**src/rtl/eth_frame_builder.sv**
```systemverilog
// rtl/eth_frame_builder.sv - frames header + FIFO payload into one word stream for Ethernet TX
// Optional trailer checksum word is enabled by defining TRAILER_CHECKSUM_EN.
module eth_frame_builder #(
  parameter int          DW            = 16,
  parameter int          PAYLOAD_WORDS = 4096,
  parameter logic [15:0] SYNC_WORD     = 16'hA55A
) (
  input  logic          clk,
  input  logic          rst,
  input  logic          en,
  input  logic          h_en,
  input  logic [1:0]    Header_Address,
  input  logic          fifo_rd,
  input  logic          fifo_empty,
  input  logic [DW-1:0] fifo_dout,
  output logic [DW-1:0] tx_data,
  output logic          tx_valid,
  output logic          tx_sop,
  output logic          tx_eop,
  output logic          tx_err,
  output logic [2:0]    frame_status,
  output logic [15:0]   frames_sent
);

  localparam logic [1:0] S_IDLE = 2'd0;
  localparam logic [1:0] S_HDR  = 2'd1;
  localparam logic [1:0] S_PAY  = 2'd2;
  localparam logic [1:0] K_HDR  = 2'd0;
  localparam logic [1:0] K_PAY  = 2'd1;
`ifdef TRAILER_CHECKSUM_EN
  localparam logic [1:0] S_TAIL = 2'd3;
  localparam logic [1:0] K_TRL  = 2'd2;
`endif
  localparam logic [15:0] LAST_CNT = 16'(PAYLOAD_WORDS);

  logic [1:0]    state, state_nxt;
  logic [15:0]   seq, pay_cnt;
  logic [2:0]    flags, flags_nxt;
  logic          closed;
  logic          s1_valid, s1_sop, s1_eop, s1_err;
  logic [1:0]    s1_kind, s1_addr;
  logic          start, hdr_take, pay_take, drop_rd, trunc, last_rd;
  logic          stage_valid, stage_eop, close_now, zero_word, eop_beat;
  logic [1:0]    stage_kind;
  logic [DW-1:0] hdr_word, out_word;
`ifdef TRAILER_CHECKSUM_EN
  logic          trl_take;
  logic [DW-1:0] chk;
`endif

  always_comb begin
    state_nxt = state;
    start     = 1'b0;
    hdr_take  = 1'b0;
    pay_take  = 1'b0;
    drop_rd   = 1'b0;
    trunc     = 1'b0;
`ifdef TRAILER_CHECKSUM_EN
    trl_take  = 1'b0;
`endif
    case (state)
      S_IDLE: begin
        if (en && h_en && Header_Address == 2'd0) begin
          start     = 1'b1;
          hdr_take  = 1'b1;
          state_nxt = S_HDR;
        end
      end
      S_HDR: begin
        if (!en) begin
          trunc = 1'b1;
        end else if (h_en) begin
          hdr_take = 1'b1;
          drop_rd  = fifo_rd;
        end else begin
          pay_take  = fifo_rd;
          state_nxt = S_PAY;
        end
      end
      S_PAY: begin
        // closed: all payload accepted, absorb stray strobes until en drops
        if (closed) begin
          drop_rd = fifo_rd || h_en;
          if (!en) state_nxt = S_IDLE;
        end else if (!en) begin
          trunc = 1'b1;
        end else if (h_en) begin
          drop_rd = 1'b1;
        end else begin
          pay_take = fifo_rd;
        end
      end
`ifdef TRAILER_CHECKSUM_EN
      S_TAIL: begin
        trl_take = !closed;
        drop_rd  = fifo_rd || h_en;
        if (!en) state_nxt = S_IDLE;
      end
`endif
      default: state_nxt = S_IDLE;
    endcase

    last_rd    = pay_take && (pay_cnt + 16'd1 == LAST_CNT);
    stage_kind = pay_take ? K_PAY : K_HDR;
`ifdef TRAILER_CHECKSUM_EN
    if (trunc || last_rd) state_nxt = S_TAIL;
    if (trl_take) stage_kind = K_TRL;
    stage_valid = hdr_take || pay_take || trl_take;
    zero_word   = 1'b0;
    stage_eop   = trl_take;
    close_now   = trl_take;
    eop_beat    = s1_valid && s1_eop;
`else
    if (trunc) state_nxt = S_IDLE;
    stage_valid = hdr_take || pay_take;
    // truncation with nothing in flight closes the frame with a marked empty word
    zero_word   = trunc && !s1_valid;
    stage_eop   = last_rd;
    close_now   = last_rd;
    eop_beat    = (s1_valid && (s1_eop || trunc)) || zero_word;
`endif
    flags_nxt = start ? 3'b000 : (flags | {trunc, drop_rd, pay_take && fifo_empty});

    case (s1_addr)
      2'd0:    hdr_word = DW'(SYNC_WORD);
      2'd1:    hdr_word = DW'(seq);
      2'd2:    hdr_word = DW'(PAYLOAD_WORDS);
      default: hdr_word = DW'(frame_status);
    endcase
    case (s1_kind)
      K_HDR:   out_word = hdr_word;
      K_PAY:   out_word = fifo_dout;
`ifdef TRAILER_CHECKSUM_EN
      K_TRL:   out_word = chk;
`endif
      default: out_word = '0;
    endcase
  end

  always_ff @(posedge clk or posedge rst) begin
    if (rst) begin
      state        <= S_IDLE;
      seq          <= '0;
      pay_cnt      <= '0;
      flags        <= '0;
      closed       <= 1'b0;
      s1_valid     <= 1'b0;
      s1_kind      <= K_HDR;
      s1_addr      <= '0;
      s1_sop       <= 1'b0;
      s1_eop       <= 1'b0;
      s1_err       <= 1'b0;
      tx_data      <= '0;
      tx_valid     <= 1'b0;
      tx_sop       <= 1'b0;
      tx_eop       <= 1'b0;
      tx_err       <= 1'b0;
      frame_status <= '0;
      frames_sent  <= '0;
`ifdef TRAILER_CHECKSUM_EN
      chk          <= '0;
`endif
    end else begin
      state <= state_nxt;
      flags <= flags_nxt;
      if (start) pay_cnt <= '0;
      else if (pay_take) pay_cnt <= pay_cnt + 16'd1;
      if (start) closed <= 1'b0;
      else if (close_now) closed <= 1'b1;

      s1_valid <= stage_valid;
      s1_kind  <= stage_kind;
      s1_addr  <= Header_Address;
      s1_sop   <= hdr_take && Header_Address == 2'd0;
      s1_err   <= pay_take && fifo_empty;
      s1_eop   <= stage_eop;

      tx_valid <= s1_valid || zero_word;
      tx_sop   <= s1_valid && s1_sop;
      tx_eop   <= eop_beat;
      tx_err   <= (s1_valid && s1_err) || zero_word;
      tx_data  <= s1_valid ? out_word : '0;

      // flags_nxt so that strobes seen on the eop beat itself still count
      if (eop_beat) begin
        frame_status <= flags_nxt;
        seq          <= seq + 16'd1;
        frames_sent  <= frames_sent + 16'd1;
      end
`ifdef TRAILER_CHECKSUM_EN
      if (start) chk <= '0;
      else if (s1_valid && s1_kind == K_PAY) chk <= chk ^ fifo_dout;
`endif
    end
  end

endmodule

```
**config.mk**
```make
export PLATFORM = ihp-sg13g2
export DESIGN_NAME = eth_frame_builder
export DESIGN_NICKNAME = d
export VERILOG_FILES = /design/src/rtl/eth_frame_builder.sv
export SDC_FILE = /design/constraint.sdc
export NUM_CORES = 1
export LEC_CHECK = 0
export BUFFER_PORTS_ARGS = -buffer_cell sg13g2_buf_2
export CORE_ASPECT_RATIO = 0.8
export CORE_MARGIN = 25
export CORE_UTILIZATION = 60
export CTS_CLUSTER_DIAMETER = 200
export DETAILED_ROUTE_END_ITERATION = 8
export PLACE_DENSITY = 0.89
export SLEW_MARGIN = 10
export SYNTH_ARGS = -nofsm -noshare
export SYNTH_HDL_FRONTEND = slang
export SYNTH_SLANG_ARGS = --single-unit
```
**constraint.sdc**
```tcl
create_clock -name clk -period 5.38 [get_ports clk]
set_clock_uncertainty 0.2 [all_clocks]
set_input_delay 0.807 -clock clk [delete_from_list [all_inputs] [get_ports clk]]
set_output_delay 0.807 -clock clk [all_outputs]
set_load 0.05 [all_outputs]
```
==> impl_metrics.tcl, run 1 <==
set metrics [dict create \
    yosys_register_bits 84 \
    synthesis.instances 349 \
    postSynthAreaPerCell_um2 19.5 \
    rsz0062_at_grt "false" \
    postCtsSetupRepairBufs 0 \
    gp_congestion 0.561 \
    worst_ep_required_time_ns 5.39 \
    yosys_most_used_dff "sg13g2_dfrbpq_1" \
    avgRoutedWirePerCell_um 26.0 \
    p_total_mw 1.44 \
    vias_in_the_first_global_route 2837 \
    post_route_cells_drive_above_1_share_pct 19.4 \
    clkSlewWorstSetupHoldPaths_ns 0.04 \
    cap_viol_max_count 0 \
    post_cts_resize_count 0 \
    antenna_violating_nets_post_route 0 \
    irDropWorstVdd_mv 2.64 \
    core_um2 10800 \
    chipHeight_um 145 \
    place_area_um2 7440 \
    number_of_iterations_in_the_first_detailed_routing_pass 4 \
    fmaxAchievable_mhz 488 \
    worst-slew-pin-transition_ns 0.644 \
    post-dp-hpwl_um 9410 \
    globalRoute.totalOverflow 0 \
    critical_path.endpoint_type "register" \
    ranking_of_synthesized_cells_by_area "sg13g2_dfrbpq_1 60%, sg13g2_xnor2_1 5.8%, sg13g2_nor2_1 3.3%" \
    period_needed_ns 2.05 \
    drt-total-wl_um 11800 \
    antenna_cells_inserted 0 \
    worst_setup_path_startpoint "en" \
    ios 63 \
    worstSetupEndpoint "seq[7]" \
    worst_skew_pair.late_latency_ns 0.33 \
    placed_cells_incl_taps 425 \
    final_core_util_pct 73.4 \
    tapcell.inserted 0 \
    timing_max_transition_violations_final 0 \
    drtIter0Drc 175 \
    synthesis.area_um2 6810 \
    htree_levels 4 \
    area_growth_syn_to_layout_pct 16.0 \
    initial_core_util_pct 63.3 \
    grt_use_total_pct 6.62 \
    worstReg2RegEnd "seq[7]" \
    status "complete, but fails checks" \
    layoutNonFillerInstCount 454 \
    timing.rr.start "state[0]" \
    largest_net_degree_at_the_start_of_global_routing 17 \
    die_area_um2 24600 \
    wl_metal3_um 5530 \
    grt_antenna_before_repair 0 \
    criticalPathCategory "input pin to register" \
    netlist.area_leader.share_pct 60.5 \
    grt_first_pass_wirelength_um 18700 \
    cts-hold-fix-buffers 0 \
    detail_route_metal4_wl_um 330 \
    finalHoldViolations 0 \
    final_design_area_no_fill_um2 7900 \
    die_w_um 169 \
    seq_area_frac_synth_pct 60.5 \
    numClockSinks 84 \
    ys.warnings.count 1 \
    crit_fanout 8 \
    dr_total_vias 2791 \
    failing_checks "max-fanout violations" \
    drt_drc_violations_left 0 \
    share_of_the_clock_period_used_by_the_worst_path_after_layout_pct 38.1 \
    reg2reg_slack_ns 3.56 \
    wl_metal2_um 5960 \
    route.detailed.vias_per_inst 6.15 \
    synth_cell_type_count 34 \
    final_common_cell "sg13g2_dfrbpq_1" \
    most-common-layout-cells "84 x sg13g2_dfrbpq_1, 62 x sg13g2_buf_2, 31 x sg13g2_nor2_1" \
    worst_endpoint_data_arrival_time_ns 2.06 \
    synth_top_area_cell "sg13g2_dfrbpq_1" \
    type_of_the_most_critical_hold_path "register to register" \
    numCtsBuffers 17 \
    number_of_max_fanout_violations_in_the_final_report 1 \
    pwr_density_cell_nw_per_um2 182 \
    cts_max_path_buffers 2 \
    worst_slew_margin_rel_pct 74.3 \
    clock_tree_from_tritoncts "done" \
    r2r.worst_path.cells 6 \
    leakage_dissipation_nw 233 \
    start_kind "input pin" \
    setup_viol_count_final 0 \
    number_of_port_buffers 62 \
    rows 24 \
    nNetsFinal 468 \
    cts_root_buf "sg13g2_buf_4" \
    setup_tns_ns 0 \
    synth.net_count 373 \
]
[sequential cells by signal, indices dropped and copies added, names as in the netlist, 2 cells and up]
register / flops
seq: 16
state: 2
tx_data: 16
pay_cnt: 16
frame_status: 3
s1_addr: 2
flags: 3
frames_sent: 16
[where the power goes]
group	switching, mW	internal (mW)
logic	0.0768	0.0418
clock network	0.159	0.231
registers	0.0289	0.901
total	0.265	1.17
[worst min-delay path by stage]
| stage | from | endpoint | slack (ns) | cells after the start |
|---|---|---|---|---|
| after floorplan | s1_sop | tx_sop | 0.05 | 1 |
| after global placement | s1_sop | tx_sop | 0.05 | 1 |
| after detailed placement | s1_sop | tx_sop | 0.05 | 1 |
| after CTS | s1_sop | tx_sop | 0.07 | 1 |
| after global routing | s1_sop | tx_sop | 0.09 | 1 |
| final | s1_sop | tx_sop | 0.07 | 1 |
[stage by stage]
step | setup slack [ns] | hold WS [ns]
2_1_floorplan | 2.71 | 0.0490
5_1_grt | 3.23 | 0.0876
3_5_place_dp | 3.02 | 0.0544
4_1_cts | 3.37 | 0.0684
3_3_place_gp | 3.06 | 0.0519
6_report | 3.33 | 0.0651
[area by class of cell]
cell class              instances  area, um^2
flip-flops and latches         84        4120
clock inverters                12        65.3
inverters                      15        83.5
clock buffers                  17         392
multi-input cells             239        2500
fillers                       435        2860
repair buffers                 87         744
[cell families (layout without fill, tap and decap cells)]
family,after synthesis,in the layout,share of synthesized area (%)
compound gates,44,44,6.34
xor+xnor,38,38,8.10
buf+inv,26,131,2.88
flops,84,84,60.5
mux,6,6,1.60
simple gates,151,151,20.6
[critical path, cell delays in order]
cell and delay (ns):
sg13g2_buf_2 0.08, sg13g2_inv_2 0.05, sg13g2_a221oi_1 0.53, sg13g2_nor3_2 0.20
sg13g2_buf_1 0.17, sg13g2_and4_1 0.13, sg13g2_xor2_1 0.09
[routing by layer]
metal | up-vias | share of wire, % | GRT usage, %
Metal1 | 1462 | - | -
Metal3 | 70 | 47 | 11.1
Metal2 | 1257 | 50 | 15.8
Metal4 | 2 | 2.8 | 0
Metal5 | - | 0.0085 | 0
[synthesized netlist by cell type, types with 4 or more instances]
cell type        instances
sg13g2_nand4_1          14
sg13g2_nor3_1           11
sg13g2_inv_1            14
sg13g2_o21ai_1          14
sg13g2_nand2b_1          4
sg13g2_or3_1             4
sg13g2_a21oi_1          19
sg13g2_nor2b_1          16
sg13g2_xnor2_1          27
sg13g2_nand2_1          24
sg13g2_nor3_2            4
sg13g2_nand3_1          19
sg13g2_nor2_1           31
sg13g2_a22oi_1           7
sg13g2_and4_1            4
sg13g2_xor2_1           11
sg13g2_and2_1            6
sg13g2_mux2_1            6
sg13g2_dfrbpq_1         84
sg13g2_buf_1             7
Note: power is estimated with default switching activity, not from simulation.
==> run 2: changes to the inputs <==
--- a/config.mk
+++ b/config.mk
@@ -8,10 +8,10 @@
 export BUFFER_PORTS_ARGS = -buffer_cell sg13g2_buf_2
 export CORE_ASPECT_RATIO = 0.8
 export CORE_MARGIN = 25
-export CORE_UTILIZATION = 60
+export CORE_UTILIZATION = 51
 export CTS_CLUSTER_DIAMETER = 200
 export DETAILED_ROUTE_END_ITERATION = 8
-export PLACE_DENSITY = 0.89
+export PLACE_DENSITY = 0.8
 export SLEW_MARGIN = 10
 export SYNTH_ARGS = -nofsm -noshare
 export SYNTH_HDL_FRONTEND = slang
==> constraint.sdc (replaced) <==
create_clock -name clk -period 1.7 [get_ports clk]
set_clock_uncertainty 0.2 [all_clocks]
set_input_delay 0.255 -clock clk [delete_from_list [all_inputs] [get_ports clk]]
set_output_delay 0.255 -clock clk [all_outputs]
set_load 0.05 [all_outputs]
==> impl_metrics.tcl, run 2 (synthesis gave the netlist of run 1 again) <==
set metrics [dict create \
    leakage_dissipation_nw 324 \
    criticalPathCategory "input pin to register" \
    rsz0062_at_grt "false" \
    initial_core_util_pct 53.8 \
    drtIter0Drc 150 \
    nNetsFinal 501 \
    final_common_cell "sg13g2_dfrbpq_1" \
    vias_in_the_first_global_route 2999 \
    timing.rr.start "state[0]" \
    antenna_violating_nets_post_route 0 \
    area_growth_syn_to_layout_pct 22.9 \
    postCtsSetupRepairBufs 0 \
    numCtsBuffers 17 \
    irDropWorstVdd_mv 3.91 \
    p_total_mw 4.57 \
    post_route_cells_drive_above_1_share_pct 19.5 \
    drt-total-wl_um 12500 \
    worst-slew-pin-transition_ns 0.318 \
    final_core_util_pct 66.2 \
    fmaxAchievable_mhz 613 \
    rows 26 \
    failing_checks "max-fanout violations" \
    pwr_density_cell_nw_per_um2 546 \
    drt_drc_violations_left 0 \
    grt_first_pass_wirelength_um 19700 \
    largest_net_degree_at_the_start_of_global_routing 17 \
    critical_path.endpoint_type "register" \
    clkSlewWorstSetupHoldPaths_ns 0.03 \
    tapcell.inserted 0 \
    final_design_area_no_fill_um2 8370 \
    share_of_the_clock_period_used_by_the_worst_path_after_layout_pct 96.0 \
    number_of_max_fanout_violations_in_the_final_report 1 \
    most-common-layout-cells "84 x sg13g2_dfrbpq_1, 68 x sg13g2_buf_2, 31 x sg13g2_nor2_1" \
    start_kind "input pin" \
    status "complete, but fails checks" \
    die_w_um 179 \
    min_delay_path_depth 1 \
    cts_root_buf "sg13g2_buf_4" \
    cap_viol_max_count 0 \
    route.detailed.vias_per_inst 5.91 \
    timing_max_transition_violations_final 0 \
    reg2reg_slack_ns 0.14 \
    antenna_cells_inserted 0 \
    post-dp-hpwl_um 9520 \
    dr_total_vias 2879 \
    timing.hold.worst.start "s1_sop" \
    worst_ep_required_time_ns 1.69 \
    worst_slew_margin_rel_pct 87.3 \
    type_of_the_most_critical_hold_path "register to register" \
    chipHeight_um 153 \
    cts_max_path_buffers 2 \
    period_needed_ns 1.63 \
    die_area_um2 27500 \
    hold_ws_ns 0.0633 \
    grt_antenna_before_repair 0 \
    worst_skew_pair.late_latency_ns 0.33 \
    worst_endpoint_data_arrival_time_ns 1.63 \
    avgRoutedWirePerCell_um 25.7 \
    numClockSinks 84 \
    setup_viol_count_final 0 \
    place_area_um2 7520 \
    worst_hold_path.endpoint "tx_sop" \
    setup_tns_ns 0 \
    grt_use_total_pct 6.30 \
    number_of_iterations_in_the_first_detailed_routing_pass 4 \
    number_of_port_buffers 62 \
    clock_tree_from_tritoncts "done" \
    finalHoldViolations 0 \
    htree_levels 4 \
    worstReg2RegEnd "frames_sent[12]" \
    globalRoute.totalOverflow 0 \
    ios 63 \
    crit_fanout 8 \
    core_um2 12600 \
    r2r.worst_path.cells 6 \
    gp_congestion 0.530 \
]
-- run 2: cell count changes in the layout (fill, tap and decap cells not counted) --
| cell | before | now |
|---|---|---|
| sg13g2_buf_1 | 25 | 28 |
| sg13g2_inv_2 | 1 | 2 |
| sg13g2_dlygate4sd3_1 | 0 | 24 |
| sg13g2_inv_1 | 26 | 25 |
| sg13g2_buf_2 | 62 | 68 |
-- run 2: power breakdown --
group,internal [mW],switching [mW]
sequential,2.85,0.0853
clock,0.729,0.483
combinational,0.165,0.251
total,3.75,0.819
-- run 2: worst max-delay path by stage --
stage                   startpoint              end
global placement                en          seq[10]
finish                          en  frames_sent[12]
global route                    en          seq[10]
detailed placement              en  frames_sent[12]
floorplan           frames_sent[6]  frames_sent[15]
CTS                             en  frames_sent[12]
-- run 2: layer usage --
layer	wire length, um	track usage (%)	share of wire [%]	vias to the layer above
Metal1	-	-	-	1532
Metal2	6370	15.1	51	1316
Metal3	5960	10.6	48	31
Metal4	162	0	1.3	0
Metal5	0	0	0	-
-- run 2: stage by stage --
stage	worst slack, ns	std cells
2_1_floorplan	0.274	349
5_1_grt	0.00184	487
3_5_place_dp	0.127	434
6_report	0.0684	487
3_3_place_gp	0.170	434
4_1_cts	0.0852	487
-- run 2: what timing repair did --
| item | CTS | global route |
|---|---|---|
| hold endpoints to repair | 23 | 0 |
| resized for setup | 0 | 0 |
| hold buffers | 24 | 0 |
-- run 2: worst max-delay path, cell delays in order --
cell                  delay, ns
sg13g2_dlygate4sd3_1       0.36
sg13g2_buf_2               0.11
sg13g2_nor2_1              0.07
sg13g2_a221oi_1            0.09
sg13g2_buf_2               0.15
sg13g2_nor3_2              0.27
sg13g2_nor2b_1             0.18
sg13g2_xor2_1              0.13
-- run 2: area by class of cell --
type	instances	area (um^2)
Fill cell	594	4280
Sequential cell	84	4120
Multi-Input combinational cell	239	2500
Timing Repair Buffer	120	1210
Clock buffer	17	392
Inverter	15	85.3
Clock inverter	12	65.3
==> run 3: changes to the inputs <==
--- a/config.mk
+++ b/config.mk
@@ -5,14 +5,15 @@
 export SDC_FILE = /design/constraint.sdc
 export NUM_CORES = 1
 export LEC_CHECK = 0
+export ABC_AREA = 1
 export BUFFER_PORTS_ARGS = -buffer_cell sg13g2_buf_2
 export CORE_ASPECT_RATIO = 0.8
 export CORE_MARGIN = 25
-export CORE_UTILIZATION = 51
+export CORE_UTILIZATION = 50
 export CTS_CLUSTER_DIAMETER = 200
 export DETAILED_ROUTE_END_ITERATION = 8
-export PLACE_DENSITY = 0.8
-export SLEW_MARGIN = 10
+export PLACE_DENSITY = 0.79
+export SLEW_MARGIN = 15
 export SYNTH_ARGS = -nofsm -noshare
 export SYNTH_HDL_FRONTEND = slang
 export SYNTH_SLANG_ARGS = --single-unit
==> impl_metrics.tcl, run 3 <==
set metrics [dict create \
    status "complete, but fails checks" \
    failing_checks "max-fanout violations" \
    initial_core_util_pct 52.6 \
    grt_first_pass_wirelength_um 20100 \
    detail_route_metal4_wl_um 395 \
    htree_levels 4 \
    seq_area_frac_synth_pct 62.1 \
    route.detailed.vias_per_inst 5.75 \
    synth_cell_type_count 25 \
    synthesis.instances 370 \
    synth_top_area_cell "sg13g2_dfrbpq_1" \
    number_of_iterations_in_the_first_detailed_routing_pass 4 \
    core_um2 12600 \
    global_route.usage.metal2_pct 15.7 \
    nNetsFinal 526 \
    avgRoutedWirePerCell_um 24.7 \
    leakage_dissipation_nw 324 \
    final_common_cell "sg13g2_dfrbpq_1" \
    grt_use_total_pct 6.52 \
    period_needed_ns 1.63 \
    busiest_layer "Metal2" \
    irDropWorstVdd_mv 10.1 \
    vias_in_the_first_global_route 3070 \
    cts_root_buf "sg13g2_buf_4" \
    antenna_cells_inserted 0 \
    dr_total_vias 2945 \
    power.share.switching_pct 19.5 \
    tapcell.inserted 0 \
    numClockSinks 84 \
    timing_max_transition_violations_final 0 \
    die_area_um2 27300 \
    worst-slew-pin-transition_ns 0.330 \
    synthesis.area_um2 6630 \
    setup_viol_count_final 0 \
    share_seq_of_total_power_pct 63.6 \
    crit_fanout 7 \
    internal_power_mw 3.84 \
    post-dp-hpwl_um 9650 \
    critical_path.endpoint_type "register" \
    final_core_util_pct 65.5 \
    reg2reg_slack_ns 0.09 \
    die_w_um 179 \
    worst_endpoint_data_arrival_time_ns 1.63 \
    clkSlewWorstSetupHoldPaths_ns 0.03 \
    worstReg2RegEnd "frames_sent[4]" \
    wl_metal2_um 6460 \
    place_area_um2 7380 \
    drtIter0Drc 261 \
    synth.top_cells.by_count "84 x sg13g2_dfrbpq_1, 60 x sg13g2_nand2_1, 41 x sg13g2_inv_1" \
    clkPwrFrac_pct 25.9 \
    synth.net_count 394 \
    r2r.worst_path.cells 10 \
    drt_drc_violations_left 0 \
    ys.warnings.count 1 \
    globalRoute.totalOverflow 0 \
    cap_viol_max_count 0 \
    number_of_max_fanout_violations_in_the_final_report 1 \
    clock_tree_from_tritoncts "done" \
    worst_ep_required_time_ns 1.70 \
    netlist.area_leader.share_pct 62.1 \
    switchingPower_mw 0.926 \
    metal3_track_usage_gr_pct 10.7 \
    hold_ws_ns 0.0568 \
    worst_hold_path.endpoint "tx_sop" \
    post_route_cells_drive_above_1_share_pct 18.8 \
    finalHoldViolations 0 \
    fmaxAchievable_mhz 615 \
    numCtsBuffers 17 \
    timing.hold.worst.start "s1_sop" \
    timing.rr.start "state[0]" \
    worst_slew_margin_rel_pct 86.8 \
    cts_max_path_buffers 2 \
    number_of_port_buffers 62 \
    start_kind "input pin" \
    grt.metal4_usage_pct 0.114 \
    postSynthAreaPerCell_um2 17.9 \
    pwr_density_cell_nw_per_um2 577 \
    chipHeight_um 153 \
    combinational_fraction_of_design_power_pct 10.5 \
    post-synth-top-count-cell "sg13g2_dfrbpq_1" \
    drt-total-wl_um 12700 \
    share_of_the_clock_period_used_by_the_worst_path_after_layout_pct 95.6 \
    gp_congestion 0.554 \
    largest_net_degree_at_the_start_of_global_routing 17 \
    yosys_register_bits 84 \
    wl_metal3_um 5810 \
    worst_skew_pair.late_latency_ns 0.34 \
    area_growth_syn_to_layout_pct 24.6 \
    yosys_most_used_dff "sg13g2_dfrbpq_1" \
    final_design_area_no_fill_um2 8250 \
    grt_antenna_before_repair 0 \
    ranking_of_synthesized_cells_by_area "sg13g2_dfrbpq_1 62%, sg13g2_nand2_1 6.6%, sg13g2_nor2_1 4.2%" \
    criticalPathCategory "input pin to register" \
    antenna_violating_nets_post_route 0 \
    most-common-layout-cells "84 x sg13g2_dfrbpq_1, 64 x sg13g2_buf_2, 60 x sg13g2_nand2_1" \
    min_delay_path_depth 2 \
    type_of_the_most_critical_hold_path "register to register" \
    rows 26 \
    ios 63 \
]
## run 3: cell count changes after synthesis, moves of 4 or more
cell	previous run	this run
sg13g2_a21oi_1	19	25
sg13g2_and2_1	6	0
sg13g2_and4_1	4	0
sg13g2_inv_1	14	41
sg13g2_nand2_1	24	60
sg13g2_nand2_2	0	5
sg13g2_nand3_1	19	14
sg13g2_nand4_1	14	5
sg13g2_nor2_1	31	38
sg13g2_nor2b_1	16	10
sg13g2_or3_1	4	0
sg13g2_xnor2_1	27	15
## run 3: how the worst max path moves through the flow
stage,startpoint,end,slack [ns]
4_1_cts,state[0],frames_sent[4],0.09
2_1_floorplan,frames_sent[3],frames_sent[12],0.24
3_5_place_dp,state[0],frames_sent[4],0.09
3_3_place_gp,h_en,pay_cnt[11],0.19
5_1_grt,h_en,pay_cnt[6],-0.01
6_report,h_en,pay_cnt[6],0.07
## run 3: kinds of logic (layout without fill, tap and decap cells)
| kind of cell | count (synthesis) | count (layout) | synth area share (%) |
|---|---|---|---|
| XOR/XNOR | 24 | 24 | 5.26 |
| multiplexers | 3 | 3 | 0.822 |
| AND/OR/NAND/NOR | 154 | 154 | 19.1 |
| flip-flops | 84 | 84 | 62.1 |
| buffers and inverters | 50 | 192 | 4.46 |
| AO/OA/AOI/OAI | 55 | 55 | 8.26 |
## run 3: worst max-delay path, cell delays in order
cell                  delay [ns]
sg13g2_dlygate4sd3_1        0.35
sg13g2_buf_2                0.09
sg13g2_nand2_2              0.09
sg13g2_inv_1                0.06
sg13g2_nand3_1              0.10
sg13g2_nor2_1               0.12
sg13g2_nor2_2               0.10
sg13g2_inv_2                0.08
sg13g2_nand2_1              0.09
sg13g2_nor2b_1              0.13
sg13g2_nor2_1               0.07
sg13g2_nor3_1               0.09
## run 3: through the flow
stage,instances,setup WS (ns),power (mW),setup TNS (ns)
global placement,457,0.186,3.51,0
floorplan,370,0.237,3.34,0
CTS,509,0.0906,4.79,0
global route,512,-0.0150,4.94,-0.0332
finish,512,0.0746,4.76,0
detailed placement,457,0.0936,3.53,0
## run 3: timing repair
| item | 4_1_cts | 5_1_grt |
|---|---|---|
| setup buffers | 0 | 2 |
| hold buffers | 23 | 1 |
| setup endpoints to repair | 0 | 12 |
| resized for setup | 0 | 3 |
| endpoints found under the hold margin | 25 | 1 |
## run 3: power groups by stage
stage	Clock [mW]	Sequential (mW)	Combinational (mW)
finish	1.23	3.03	0.501
CTS	1.26	3.03	0.504
floorplan	0	3.16	0.171
detailed placement	0	3.06	0.471
global route	1.35	3.05	0.547
global placement	0	3.05	0.461
## run 3: final cells by class
| cell class | count | area, um^2 |
|---|---|---|
| repair buffers | 119 | 1200 |
| flip-flops and latches | 84 | 4120 |
| fillers | 613 | 4340 |
| clock inverters | 12 | 65.3 |
| multi-input cells | 236 | 2220 |
| clock buffers | 17 | 392 |
| inverters | 44 | 254 |
## run 3: layer usage
layer,share of wire [%],vias to the layer above
Metal4,3.1,2
Metal1,-,1550
Metal5,0.016,-
Metal2,51,1325
Metal3,46,68
